### config.mk
export PLATFORM = asap7
export DESIGN_NAME = microcode_sequencer_flat
export DESIGN_NICKNAME = d
export VERILOG_FILES = /design/src/rtl/cpu_pkg.sv /design/src/rtl/microcode_sequencer_if.sv /design/src/rtl/microcode_rom.sv /design/src/rtl/microcode_sequencer.sv /design/src/flat_wrapper.sv
export SDC_FILE = /design/constraint.sdc
export NUM_CORES = 1
export LEC_CHECK = 0
export BUFFER_PORTS_ARGS = -buffer_cell BUFx2_ASAP7_75t_R
export CORE_ASPECT_RATIO = 1.1
export CORE_MARGIN = 1.2
export CORE_UTILIZATION = 30
export CORNER = BC
export CTS_BUF_LIST = BUFx8_ASAP7_75t_R
export CTS_CLUSTER_SIZE = 14
export DETAILED_ROUTE_END_ITERATION = 16
export GPL_TIMING_DRIVEN = 1
export SLEW_MARGIN = 20
export SYNTH_ARGS = -nofsm -noshare
export SYNTH_HDL_FRONTEND = slang
export SYNTH_SLANG_ARGS = --single-unit
export TNS_END_PERCENT = 20
### constraint.sdc
# times in ps, capacitances in fF
create_clock -name clk -period 280 [get_ports clk]
set_input_delay 56 -clock clk [delete_from_list [all_inputs] [get_ports clk]]
set_output_delay 56 -clock clk [all_outputs]
set_load 1 [all_outputs]
### src/rtl/cpu_pkg.sv
// rtl/cpu_pkg.sv - shared opcodes, control-bit indices and step constants for the SAP-style CPU
package cpu_pkg;

  localparam int CW_W   = 15;
  localparam int STEP_W = 3;

  localparam logic [3:0] OP_NOP = 4'd0;
  localparam logic [3:0] OP_LDA = 4'd1;
  localparam logic [3:0] OP_ADD = 4'd2;
  localparam logic [3:0] OP_SUB = 4'd3;
  localparam logic [3:0] OP_STA = 4'd4;
  localparam logic [3:0] OP_LDI = 4'd5;
  localparam logic [3:0] OP_JMP = 4'd6;
  localparam logic [3:0] OP_JC  = 4'd7;
  localparam logic [3:0] OP_JZ  = 4'd8;
  localparam logic [3:0] OP_OUT = 4'd14;
  localparam logic [3:0] OP_HLT = 4'd15;

  localparam int CP   = 14;
  localparam int EP   = 13;
  localparam int LP   = 12;
  localparam int NLMA = 11;
  localparam int NLMD = 10;
  localparam int NCE  = 9;
  localparam int NLR  = 8;
  localparam int NLI  = 7;
  localparam int NEI  = 6;
  localparam int NLA  = 5;
  localparam int EA   = 4;
  localparam int SUB  = 3;
  localparam int EU   = 2;
  localparam int NLB  = 1;
  localparam int NLO  = 0;

  // Active-low bits parked high, active-high bits low.
  localparam logic [CW_W-1:0] CW_IDLE = 15'h0FE3;

  localparam logic [STEP_W-1:0] T0 = 3'd0;
  localparam logic [STEP_W-1:0] T1 = 3'd1;
  localparam logic [STEP_W-1:0] T2 = 3'd2;
  localparam logic [STEP_W-1:0] T3 = 3'd3;
  localparam logic [STEP_W-1:0] T4 = 3'd4;
  localparam logic [STEP_W-1:0] T5 = 3'd5;

endpackage

### src/rtl/microcode_sequencer_if.sv
// rtl/microcode_sequencer_if.sv - opcode/flag inputs and control-word outputs of the sequencer
interface microcode_sequencer_if;
  import cpu_pkg::*;

  logic [3:0]        opcode;
  logic              cf;
  logic              zf;
  logic [CW_W-1:0]   control_word;
  logic [STEP_W-1:0] step;
  logic              halted;

  modport master (input opcode, cf, zf, output control_word, step, halted);
  modport slave  (output opcode, cf, zf, input control_word, step, halted);

endinterface

### src/rtl/microcode_rom.sv
// rtl/microcode_rom.sv - combinational decode of (step, opcode, flags) into control word and last-step flag
module microcode_rom
  import cpu_pkg::*;
(
  input  logic [STEP_W-1:0] step,
  input  logic [3:0]        opcode,
  input  logic              cf,
  input  logic              zf,
  output logic [CW_W-1:0]   cw,
  output logic              last_step
);

  always_comb begin
    cw        = CW_IDLE;
    last_step = 1'b0;
    case (step)
      T0: begin
        cw[EP]   = 1'b1;
        cw[NLMA] = 1'b0;
      end
      T1: cw[CP] = 1'b1;
      T2: begin
        cw[NCE] = 1'b0;
        cw[NLI] = 1'b0;
      end
      T3: begin
        last_step = 1'b1;
        case (opcode)
          OP_LDA, OP_ADD, OP_SUB, OP_STA: begin
            cw[NEI]   = 1'b0;
            cw[NLMA]  = 1'b0;
            last_step = 1'b0;
          end
          OP_LDI: begin
            cw[NEI] = 1'b0;
            cw[NLA] = 1'b0;
          end
          OP_JMP: begin
            cw[NEI] = 1'b0;
            cw[LP]  = 1'b1;
          end
          OP_JC: if (cf) begin
            cw[NEI] = 1'b0;
            cw[LP]  = 1'b1;
          end
          OP_JZ: if (zf) begin
            cw[NEI] = 1'b0;
            cw[LP]  = 1'b1;
          end
          OP_OUT: begin
            cw[EA]  = 1'b1;
            cw[NLO] = 1'b0;
          end
          default: ;
        endcase
      end
      T4: begin
        case (opcode)
          OP_LDA: begin
            cw[NCE]   = 1'b0;
            cw[NLA]   = 1'b0;
            last_step = 1'b1;
          end
          OP_ADD, OP_SUB: begin
            cw[NCE] = 1'b0;
            cw[NLB] = 1'b0;
            cw[SUB] = (opcode == OP_SUB);
          end
          OP_STA: begin
            cw[EA]   = 1'b1;
            cw[NLMD] = 1'b0;
          end
          // Opcode changed under a short instruction: end it rather than run on.
          default: last_step = 1'b1;
        endcase
      end
      T5: begin
        last_step = 1'b1;
        case (opcode)
          OP_ADD, OP_SUB: begin
            cw[EU]  = 1'b1;
            cw[NLA] = 1'b0;
            cw[SUB] = (opcode == OP_SUB);
          end
          OP_STA: cw[NLR] = 1'b0;
          default: ;
        endcase
      end
      default: last_step = 1'b1;
    endcase
  end

endmodule

### src/rtl/microcode_sequencer.sv
// rtl/microcode_sequencer.sv - T-step counter and HALT state driving the CPU control word
module microcode_sequencer
  import cpu_pkg::*;
(
  input  logic                  clk,
  input  logic                  clear,
  microcode_sequencer_if.master bus
);

  logic [STEP_W-1:0] step_q, step_d;
  logic              halted_q, halted_d;
  logic [CW_W-1:0]   rom_cw;
  logic              rom_last;

  microcode_rom u_rom (
    .step      (step_q),
    .opcode    (bus.opcode),
    .cf        (bus.cf),
    .zf        (bus.zf),
    .cw        (rom_cw),
    .last_step (rom_last)
  );

  always_comb begin
    step_d   = step_q;
    halted_d = halted_q;
    if (halted_q) begin
      step_d = step_q;
    end else if (step_q == T3 && bus.opcode == OP_HLT) begin
      halted_d = 1'b1;
    end else if (rom_last) begin
      step_d = T0;
    end else begin
      step_d = step_q + 3'd1;
    end
  end

  always_ff @(posedge clk) begin
    if (clear) begin
      step_q   <= T0;
      halted_q <= 1'b0;
    end else begin
      step_q   <= step_d;
      halted_q <= halted_d;
    end
  end

  assign bus.control_word = (clear || halted_q) ? CW_IDLE : rom_cw;
  assign bus.step         = step_q;
  assign bus.halted       = halted_q;

endmodule

### src/flat_wrapper.sv
// flat-port wrapper written by rule: the top's interface ports become plain ports
module microcode_sequencer_flat import cpu_pkg::*;
  (clk, clear, bus_opcode, bus_cf, bus_zf, bus_control_word, bus_step, bus_halted);
  microcode_sequencer_if bus_i ();
  input  logic clk;
  input  logic clear;
  input wire logic [$bits(bus_i.opcode)-1:0] bus_opcode;
  input wire logic [$bits(bus_i.cf)-1:0] bus_cf;
  input wire logic [$bits(bus_i.zf)-1:0] bus_zf;
  output wire logic [$bits(bus_i.control_word)-1:0] bus_control_word;
  output wire logic [$bits(bus_i.step)-1:0] bus_step;
  output wire logic [$bits(bus_i.halted)-1:0] bus_halted;
  assign bus_i.opcode = bus_opcode;
  assign bus_i.cf = bus_cf;
  assign bus_i.zf = bus_zf;
  assign bus_control_word = bus_i.control_word;
  assign bus_step = bus_i.step;
  assign bus_halted = bus_i.halted;
  microcode_sequencer u_core (.clk(clk), .clear(clear), .bus(bus_i));
endmodule
==> metrics.cfg, run 1 <==
[synth]
yosys_warns = 1
synth_sequential_area_ratio = 0.147
syn_area_um2 = 7.93
syn-num-nets = 81
synth_comb_area_leader = simple AND/OR/NAND/NOR gates
synth_xor_xnor_area_share = 0.0202
postSynthRegisterBits = 4
synthSimpleGateAreaFrac = 0.395
yosysUniqueCellTypes = 29
synth-main-ff-cell = DFFHQNx1
synth-compound-area-share = 0.274
synthCells = 73
synth.top_cells.by_area = DFFHQNx1 (15%), AND4x1 (9.0%), INVx1 (6.6%)
synth-adder-area-share = 0
synthArstFlopShare = 0
yosysTopAreaCell = DFFHQNx1
average_cell_area_after_synthesis_um2 = 0.109
synth_top_cell_area_share = 0.147

[floorplan]
die_x_um = 7.30
ios = 27
floorplan.initialDensity = 0.318
die_height_um = 7.79
design.core.area_um2 = 24.9
core.rowCount = 19
floorplan.die_area_um2 = 56.9

[min_path]
min-delay-path-class = in2reg
timing.hold.worst_path_depth = 3

[timing]
clock_skew_ps = 0.641
maxSlewViolCount = 0
clock_period_minus_final_worst_setup_slack_ps = 257
setup_repair_after_global_routing_missed_its_margin = no
tns_ps = 0
worst-slew-pin-transition_ps = 56.7
worst_slew_margin_rel = 0.823
final_hold_viol_count = 0
fin_ws_ps = 22.7
finalSetupViolCount = 0
fmax_mhz = 3890
period_share = 0.919

[worst_setup_path]
worstSetupStartpoint = u_core.bus.step[1]
crit_path_start_kind = flip-flop
ff2ff_setup_slack_ps = 104
critical_setup_path_kind = reg2out
cp.required_ps = 224
data_arrival_critical_path_ps = 201
r2r_end = u_core.bus.step[2]
worst_reg2reg_startpoint = u_core.bus.step[1]
critical_path.endpoint_type = primary output
critical_path_destination = bus_control_word[4]
maximum_fanout_encountered_on_the_critical_timing_path = 8
ff2ff_path_depth = 5

[route]
vias_per_cell = 5.99
route.final.wire_length_um = 213
drt_iter0_markers = 13
drtAntennaViolNets = 0
drc_errors = 0
drt-pass1-iter-count = 2
routed_wire_length_per_instance_um = 1.55
vias = 820

[placed_design]
numPortBuffers = 26
dp_slack_ps = 37.3
hpwl_after_detailed_placement_um = 164
place.gp.congestion = 0.481

[clock_network]
buffer_count_from_post_cts_setup_fixing = 0
clock_latency_ps = 31
cts_resized = 0
clkSlewWorstSetupHoldPaths_ps = 7
tritoncts = built
cts_hold_repair.buffers = 0
clk_path_buf_depth = 2
ctsRootBufferMaster = BUFx8
cts_num_sinks = 4
cts_buffers = 3
cts-htree-levels = 1

[power_and_ir_drop]
ir_worst_vdd_mv = 5.25
fin_total_pwr_mw = 0.120
cell_pwr_density_nw_per_um2 = 10900
leakage_nw = 7.25

[status]
status = finished clean

[global_route]
globalRouteTotalUtil = 0.0499
first_pass_grt_wire_length_um = 346
vias_in_the_first_global_route = 757
largest_net_degree_at_the_start_of_global_routing = 13
grt-ovfl-total = 0

[cells_and_area]
finish.net_count = 109
antenna_cells = 0
area_delta_synth_final_pct = 38.6
layout-drive-gt1-share = 0.495

[run]
max_cap_viol_count = 0

## sequential cells by signal (all words and copies together) (netlist names)
signal	count
u_core.bus.step	3
u_core.bus.halted	1
## logic make-up (layout without fill, tap and decap cells)
family,Yosys count,count (layout)
compound gates,19,19
xor+xnor,1,1
buf+inv,18,44
flops,4,4
simple gates,31,31
## routing by layer
metal / global-route usage / routed length, um / vias to the layer above
M1: - / - / 324
M2: 0.100 / 81 / 423
M3: 0.0862 / 87 / 63
M4: 0.0387 / 37 / 10
M5: 0.0229 / 7 / 0
M6: 0 / 0 / 0
M7: 0 / 0 / -
## cells in the final DEF, fill, tap and decap left out, types with 2 or more instances in the layout
master / n
BUFx2: 26
INVx1: 12
AND4x1: 7
NOR2x1: 5
AND2x2: 4
AO21x1: 4
AND5x1: 4
DFFHQNx1: 4
OA211x2: 3
OA21x2: 3
OR3x1: 3
BUFx8: 3
OAI21x1: 2
OR4x1: 2
OR5x1: 2
AO21x2: 2
## worst max-delay path, cell delays in order (launching register included)
cell	delay, ps
DFFHQNx1	57
INVx3	13
OR5x1	37
OR3x1	24
INVx1	6
OA211x2	18
BUFx2	13
## cell usage after synthesis, types with 2 or more instances
cell	count
INVx1	12
AND4x1	7
NOR2x1	5
AND2x2	4
AND5x1	4
AO21x1	4
DFFHQNx1	4
OA211x2	3
OA21x2	3
OR3x1	3
AO21x2	2
BUFx2	2
OAI21x1	2
OR4x1	2
OR5x1	2
## report_power, final
group / leakage, nW / switching (mW) / total, mW / internal, mW
combinational: 6.15 / 0.0178 / 0.0341 / 0.0163
sequential: 0.649 / 0.00333 / 0.0271 / 0.0238
clock: 0.457 / 0.0107 / 0.0588 / 0.0481
total: 7.25 / 0.0318 / 0.120 / 0.0882
## cell type report
cell class | count | area (um2)
Multi-Input combinational cell | 51 | 5.47
Clock buffer | 3 | 0.525
Tap cell | 38 | 1.11
Timing Repair Buffer | 27 | 1.98
Fill cell | 146 | 13.9
Inverter | 14 | 0.744
Sequential cell | 4 | 1.17
## stage by stage
stage | util | cells | hold slack (ps) | instance area, um2
finish | 0.441 | 137 | 47.5 | 11.0
CTS | 0.441 | 137 | 47.4 | 11.0
global route | 0.441 | 137 | 48.3 | 11.0
floorplan | - | 73 | 55.2 | 7.93
detailed placement | 0.420 | 134 | 56.1 | 10.5
global placement | 0.420 | 134 | 56.7 | 10.5
## worst min path at each step
| stage | start | end | slack, ps |
|---|---|---|---|
| 4_1_cts | clear | u_core.bus.halted | 47 |
| 3_5_place_dp | u_core.bus.halted | u_core.bus.halted | 56 |
| 5_1_grt | clear | u_core.bus.halted | 48 |
| 6_report | clear | u_core.bus.halted | 48 |
| 3_3_place_gp | u_core.bus.halted | u_core.bus.halted | 57 |
| 2_1_floorplan | u_core.bus.halted | u_core.bus.halted | 55 |
Note: power is estimated with default switching activity, not from simulation.
==> run 2: changes to the inputs <==
Settings changed: PLACE_DENSITY set to 0.57.
==> metrics.cfg, run 2 (synthesized netlist as in run 1, its figures left out) <==
[timing]
final_hold_viol_count = 0  ; unchanged
worst-slew-pin-transition_ps = 56.3  ; -0.450 ps
setup_repair_after_global_routing_missed_its_margin = no
clock_period_minus_final_worst_setup_slack_ps = 257  ; -0.803 ps
clock_skew_ps = 0.457  ; -0.184 ps
tns_ps = 0  ; unchanged
maxSlewViolCount = 0  ; unchanged
finalSetupViolCount = 0  ; unchanged
hold_ws_ps = 48.5  ; +0.963 ps
worst_slew_margin_rel = 0.824  ; +0.00141
period_share = 0.916  ; -0.00287
fmax_mhz = 3900  ; +0.31%
fin_ws_ps = 23.5  ; +0.803 ps

[power_and_ir_drop]
power.share.sequential = 0.227  ; about the same
cell_pwr_density_nw_per_um2 = 10800  ; -0.66%
switching_share = 0.260  ; -0.00490
p_int_mw = 0.0882  ; about the same
leakage_nw = 7.25  ; unchanged
pwr-share-clk = 0.488  ; -0.002
p_switching_mw = 0.0310  ; -2.5%
combPwrFrac = 0.285  ; about the same
ir_worst_vdd_mv = 4.33  ; -18%

[min_path]
min_to = u_core.bus.halted
timing.hold.worst_path_depth = 3  ; unchanged
hp-start = clear
min-delay-path-class = in2reg

[cells_and_area]
layout-drive-gt1-share = 0.495  ; unchanged
finish.net_count = 109  ; unchanged
largest_register_ff_count = 3  ; unchanged
antenna_cells = 0  ; unchanged
area_delta_synth_final_pct = 38.6  ; unchanged
finish.instance_area_um2 = 11.0  ; unchanged
final_common_cell = BUFx2
layoutNonFillerInstCount = 137  ; unchanged
most-common-layout-cells = BUFx2 (26), INVx1 (12), AND4x1 (7)

[route]
routed_wire_length_per_instance_um = 1.51  ; -2.8%
drt_iter0_markers = 14  ; +1
m2_length_um = 83  ; +2.5%
m3RoutedLength_um = 86  ; -1.1%
route.final.wire_length_um = 207  ; -2.8%
m4_length_um = 30  ; -19%
vias_per_cell = 5.89  ; -1.6%
drc_errors = 0  ; unchanged
vias = 807  ; -1.6%
drt-pass1-iter-count = 2  ; unchanged
drtAntennaViolNets = 0  ; unchanged

[clock_network]
clk_path_buf_depth = 2  ; unchanged
cts_resized = 0  ; unchanged
cts_hold_repair.buffers = 0  ; unchanged
cts_num_sinks = 4  ; unchanged
tritoncts = built
ctsRootBufferMaster = BUFx8
cts-htree-levels = 1  ; unchanged
buffer_count_from_post_cts_setup_fixing = 0  ; unchanged
clkSlewWorstSetupHoldPaths_ps = 7  ; about the same
cts_buffers = 3  ; unchanged
clock_latency_ps = 31  ; about the same

[placed_design]
place.gp.congestion = 0.465  ; -3.2%
area_of_placed_instances_um2 = 10.5  ; unchanged
dp_slack_ps = 36.8  ; -0.469 ps
placedCellCount = 134  ; unchanged
numPortBuffers = 26  ; unchanged
hpwl_after_detailed_placement_um = 166  ; +0.98%

[global_route]
largest_net_degree_at_the_start_of_global_routing = 13  ; unchanged
vias_in_the_first_global_route = 752  ; -0.66%
first_pass_grt_wire_length_um = 328  ; -5.2%
grt-ovfl-total = 0  ; unchanged
globalRouteTotalUtil = 0.0456  ; -0.00428

[worst_setup_path]
maximum_fanout_encountered_on_the_critical_timing_path = 8  ; unchanged
critical_path.endpoint_type = primary output
critical_path.slowest_cell = DFFHQNx1
slowest_delay_ps = 57  ; about the same
r2r_end = u_core.bus.step[2]
ff2ff_path_depth = 5  ; unchanged
critical_setup_path_kind = reg2out
worst_reg2reg_startpoint = u_core.bus.step[1]
crit_path_cell_trace = INVx3 -> OR5x1 -> OR3x1 -> INVx1 -> OA211x2 -> BUFx2
cp.required_ps = 224  ; about the same
ff2ff_setup_slack_ps = 103  ; about the same
data_arrival_critical_path_ps = 201  ; about the same
crit_path_start_kind = flip-flop

[floorplan]
die_height_um = 7.79  ; unchanged
floorplan.die_area_um2 = 56.9  ; unchanged
die_x_um = 7.30  ; unchanged
floorplan.initialDensity = 0.318  ; unchanged
core.rowCount = 19  ; unchanged
ios = 27  ; unchanged
design.core.area_um2 = 24.9  ; unchanged

[status]
status = finished clean

[run]
max_cap_viol_count = 0  ; unchanged

==> run 2: metrics by stage <==
stage,power (mW),utilization
final,0.119,0.441
after global routing,0.123,0.441
after CTS,0.120,0.441
after detailed placement,0.0616,0.420
after global placement,0.0616,0.420
after floorplan,0.0555,-
==> run 2: power groups by stage <==
stage	clock network (mW)	registers (mW)	logic (mW)
after global placement	0	0.0275	0.0341
after CTS	0.0587	0.0271	0.0342
after global routing	0.0601	0.0272	0.0358
after floorplan	0	0.0251	0.0304
after detailed placement	0	0.0274	0.0341
final	0.0582	0.0271	0.0340
==> run 2: worst max-delay path by stage <==
stage,startpoint,end,slack [ps],depth (start not counted)
6_report,u_core.bus.step[1],bus_control_word[4],23,6
5_1_grt,u_core.bus.step[1],bus_control_word[4],16,6
3_5_place_dp,bus_opcode[1],bus_control_word[11],37,6
3_3_place_gp,bus_opcode[1],bus_control_word[11],39,6
4_1_cts,u_core.bus.step[1],bus_control_word[4],23,6
2_1_floorplan,u_core.bus.step[0],bus_control_word[4],75,6
==> run 2: cell type report <==
type / count / area (um2)
sequential: 4 / 1.17
fill: 160 / 13.9
multi-input combinational: 51 / 5.47
inverter: 14 / 0.744
timing repair buffer: 27 / 1.98
clock buffer: 3 / 0.525
tap: 38 / 1.11
==> run 2: metal layers <==
metal  GRT usage  vias to the layer above  part of all wire
M1             -                      324                 -
M2         0.101                      411              0.40
M3        0.0794                       62              0.42
M4        0.0311                       10              0.14
M5        0.0145                        0             0.029
M6             0                        0                 0
M7             0                        -                 0
==> run 2: worst max-delay path, delay by kind of cell (launching register included) <==
kind	cells	cell delay (ps)
buffers and inverters	3	33
AOI/OAI and AO/OA	1	18
and+or+nand+nor	2	60
DFF	1	57
==> run 3: changes to the inputs <==
Settings changed: SETUP_SLACK_MARGIN set to 50.0.
==> metrics.cfg, run 3 (synthesized netlist as in run 1, its figures left out) <==
[status]
status = finished clean

[placed_design]
hpwl_after_detailed_placement_um = 166  ; unchanged
dp_slack_ps = 36.8  ; unchanged
numPortBuffers = 26  ; unchanged
area_of_placed_instances_um2 = 10.5  ; unchanged
place.gp.congestion = 0.465  ; unchanged

[power_and_ir_drop]
switching_share = 0.261  ; +0.00115
cell_pwr_density_nw_per_um2 = 10800  ; -0.59%
ir_worst_vdd_mv = 4.54  ; +4.8%
pwr-share-clk = 0.470  ; -0.018
combPwrFrac = 0.317  ; +0.032
p_switching_mw = 0.0324  ; +4.6%
p_int_mw = 0.0917  ; +4.0%
leakage_nw = 7.85  ; +8.2%
fin_total_pwr_mw = 0.124  ; +4.2%
power.share.sequential = 0.212  ; -0.015

[timing]
clock_skew_ps = 0.512  ; +0.0546 ps
finalSetupViolCount = 0  ; unchanged
maxSlewViolCount = 0  ; unchanged
setup_repair_after_global_routing_missed_its_margin = yes
period_share = 0.863  ; -0.0528
worst_slew_margin_rel = 0.886  ; +0.0624
final_hold_viol_count = 0  ; unchanged
hold_ws_ps = 48.7  ; +0.189 ps
tns_ps = 0  ; unchanged
fin_ws_ps = 38.3  ; +14.8 ps
fmax_mhz = 4140  ; +6.1%
clock_period_minus_final_worst_setup_slack_ps = 242  ; -14.8 ps
worst-slew-pin-transition_ps = 36.3  ; -20.0 ps

[route]
vias = 836  ; +3.6%
vias_per_cell = 5.93  ; +0.65%
drt-pass1-iter-count = 2  ; unchanged
drc_errors = 0  ; unchanged
drt_iter0_markers = 9  ; -5
route.final.wire_length_um = 211  ; +1.9%
routed_wire_length_per_instance_um = 1.50  ; -0.96%
drtAntennaViolNets = 0  ; unchanged

[floorplan]
design.core.area_um2 = 24.9  ; unchanged
die_x_um = 7.30  ; unchanged
floorplan.die_area_um2 = 56.9  ; unchanged
core.rowCount = 19  ; unchanged
die_height_um = 7.79  ; unchanged
floorplan.initialDensity = 0.318  ; unchanged
ios = 27  ; unchanged

[run]
max_cap_viol_count = 0  ; unchanged

[cells_and_area]
finish.instance_area_um2 = 11.5  ; +4.8%
largest_register_ff_count = 3  ; unchanged
most-common-layout-cells = BUFx2 (25), INVx1 (12), AND4x1 (7)
final_common_cell = BUFx2
layout-drive-gt1-share = 0.553  ; +0.0584
multiInputGateArea_um2 = 5.58  ; +2.1%
area_delta_synth_final_pct = 45.2
antenna_cells = 0  ; unchanged
nFillCells = 161  ; +0.63%
finish.net_count = 113  ; +3.7%
ff_latch_area_um2 = 1.21  ; +3.7%

[clock_network]
ctsRootBufferMaster = BUFx8
cts-htree-levels = 1  ; unchanged
cts_buffers = 3  ; unchanged
clock_latency_ps = 31  ; about the same
tritoncts = built
clk_path_buf_depth = 2  ; unchanged
cts_num_sinks = 4  ; unchanged
clkSlewWorstSetupHoldPaths_ps = 7  ; about the same

[worst_setup_path]
critPathTopFamily = simple AND/OR/NAND/NOR gates
critical_setup_path_kind = reg2out
data_arrival_critical_path_ps = 186  ; -15 ps
critical_path.endpoint_type = primary output
cp.buffers_inverters = 3  ; unchanged
critical_path.slowest_cell = DFFHQNx2
crit_path_start_kind = flip-flop
maximum_fanout_encountered_on_the_critical_timing_path = 4  ; -4
cp.required_ps = 224  ; about the same
slowest_delay_ps = 44  ; -13 ps
crit_path_cell_trace = INVx3 -> OR5x1 -> OR3x1 -> INVx1 -> OA211x2 -> BUFx3

[global_route]
first_pass_grt_wire_length_um = 338  ; +3.0%
globalRouteTotalUtil = 0.0469  ; +0.00130
grt-ovfl-total = 0  ; unchanged
gr-usage-m2 = 0.0992  ; -0.00133
gr_peak_layer = M2
largest_net_degree_at_the_start_of_global_routing = 13  ; unchanged
vias_in_the_first_global_route = 785  ; +4.4%
globalRoutem4Util = 0.0326  ; +0.00152
m3_usage = 0.0850  ; +0.00567

[min_path]
min-delay-path-class = in2reg

==> run 3: final timing paths <==
path	start	endpoint	slack, ps	cells after the start
worst max-delay path	u_core.bus.step[1]	bus_control_word[4]	38	6
worst min-delay path	clear	u_core.bus.halted	49	3
worst max register to register	u_core.bus.step[0]	u_core.bus.step[2]	118	5
worst min register to register	u_core.bus.halted	u_core.bus.halted	58	2
==> run 3: timing repair <==
item	CTS	global route
pin swaps	2	0
setup buffers	4	0
endpoints found under the setup margin	9	9
resized for setup	5	1
hold endpoints to repair	0	0
hold buffers	0	0
==> run 3: per-stage QoR <==
stage,instances,util
floorplan,73,-
global placement,134,0.420
detailed placement,134,0.420
CTS,141,0.461
global route,141,0.462
finish,141,0.462
==> run 3: per-layer routing <==
layer | share of wire | vias to the layer above | routed length, um
M7 | 0 | - | 0
M6 | 0 | 0 | 0
M5 | 0.028 | 0 | 6
M4 | 0.14 | 10 | 29
M3 | 0.44 | 52 | 92
M2 | 0.39 | 442 | 82
M1 | - | 332 | -
==> run 3: area by class of cell <==
cell class,instances,share of cell area
multi-input cells,51,0.485
inverters,14,0.0646
well taps,38,0.0962
clock buffers,3,0.0456
flip-flops and latches,4,0.105
repair buffers,31,0.204
==> run 3: worst register-to-register path: stages, from the launching register on <==
cell and delay [ps]:
DFFHQNx2 51, INVx8 9, AND3x4 24, AND5x1 32, OA21x2 21, AO22x2 19
==> run 3: power groups by stage <==
stage	clock (mW)	sequential, mW	combinational (mW)
floorplan	0	0.0251	0.0304
global placement	0	0.0275	0.0341
detailed placement	0	0.0274	0.0341
CTS	0.0587	0.0263	0.0395
global route	0.0601	0.0264	0.0414
finish	0.0584	0.0263	0.0394
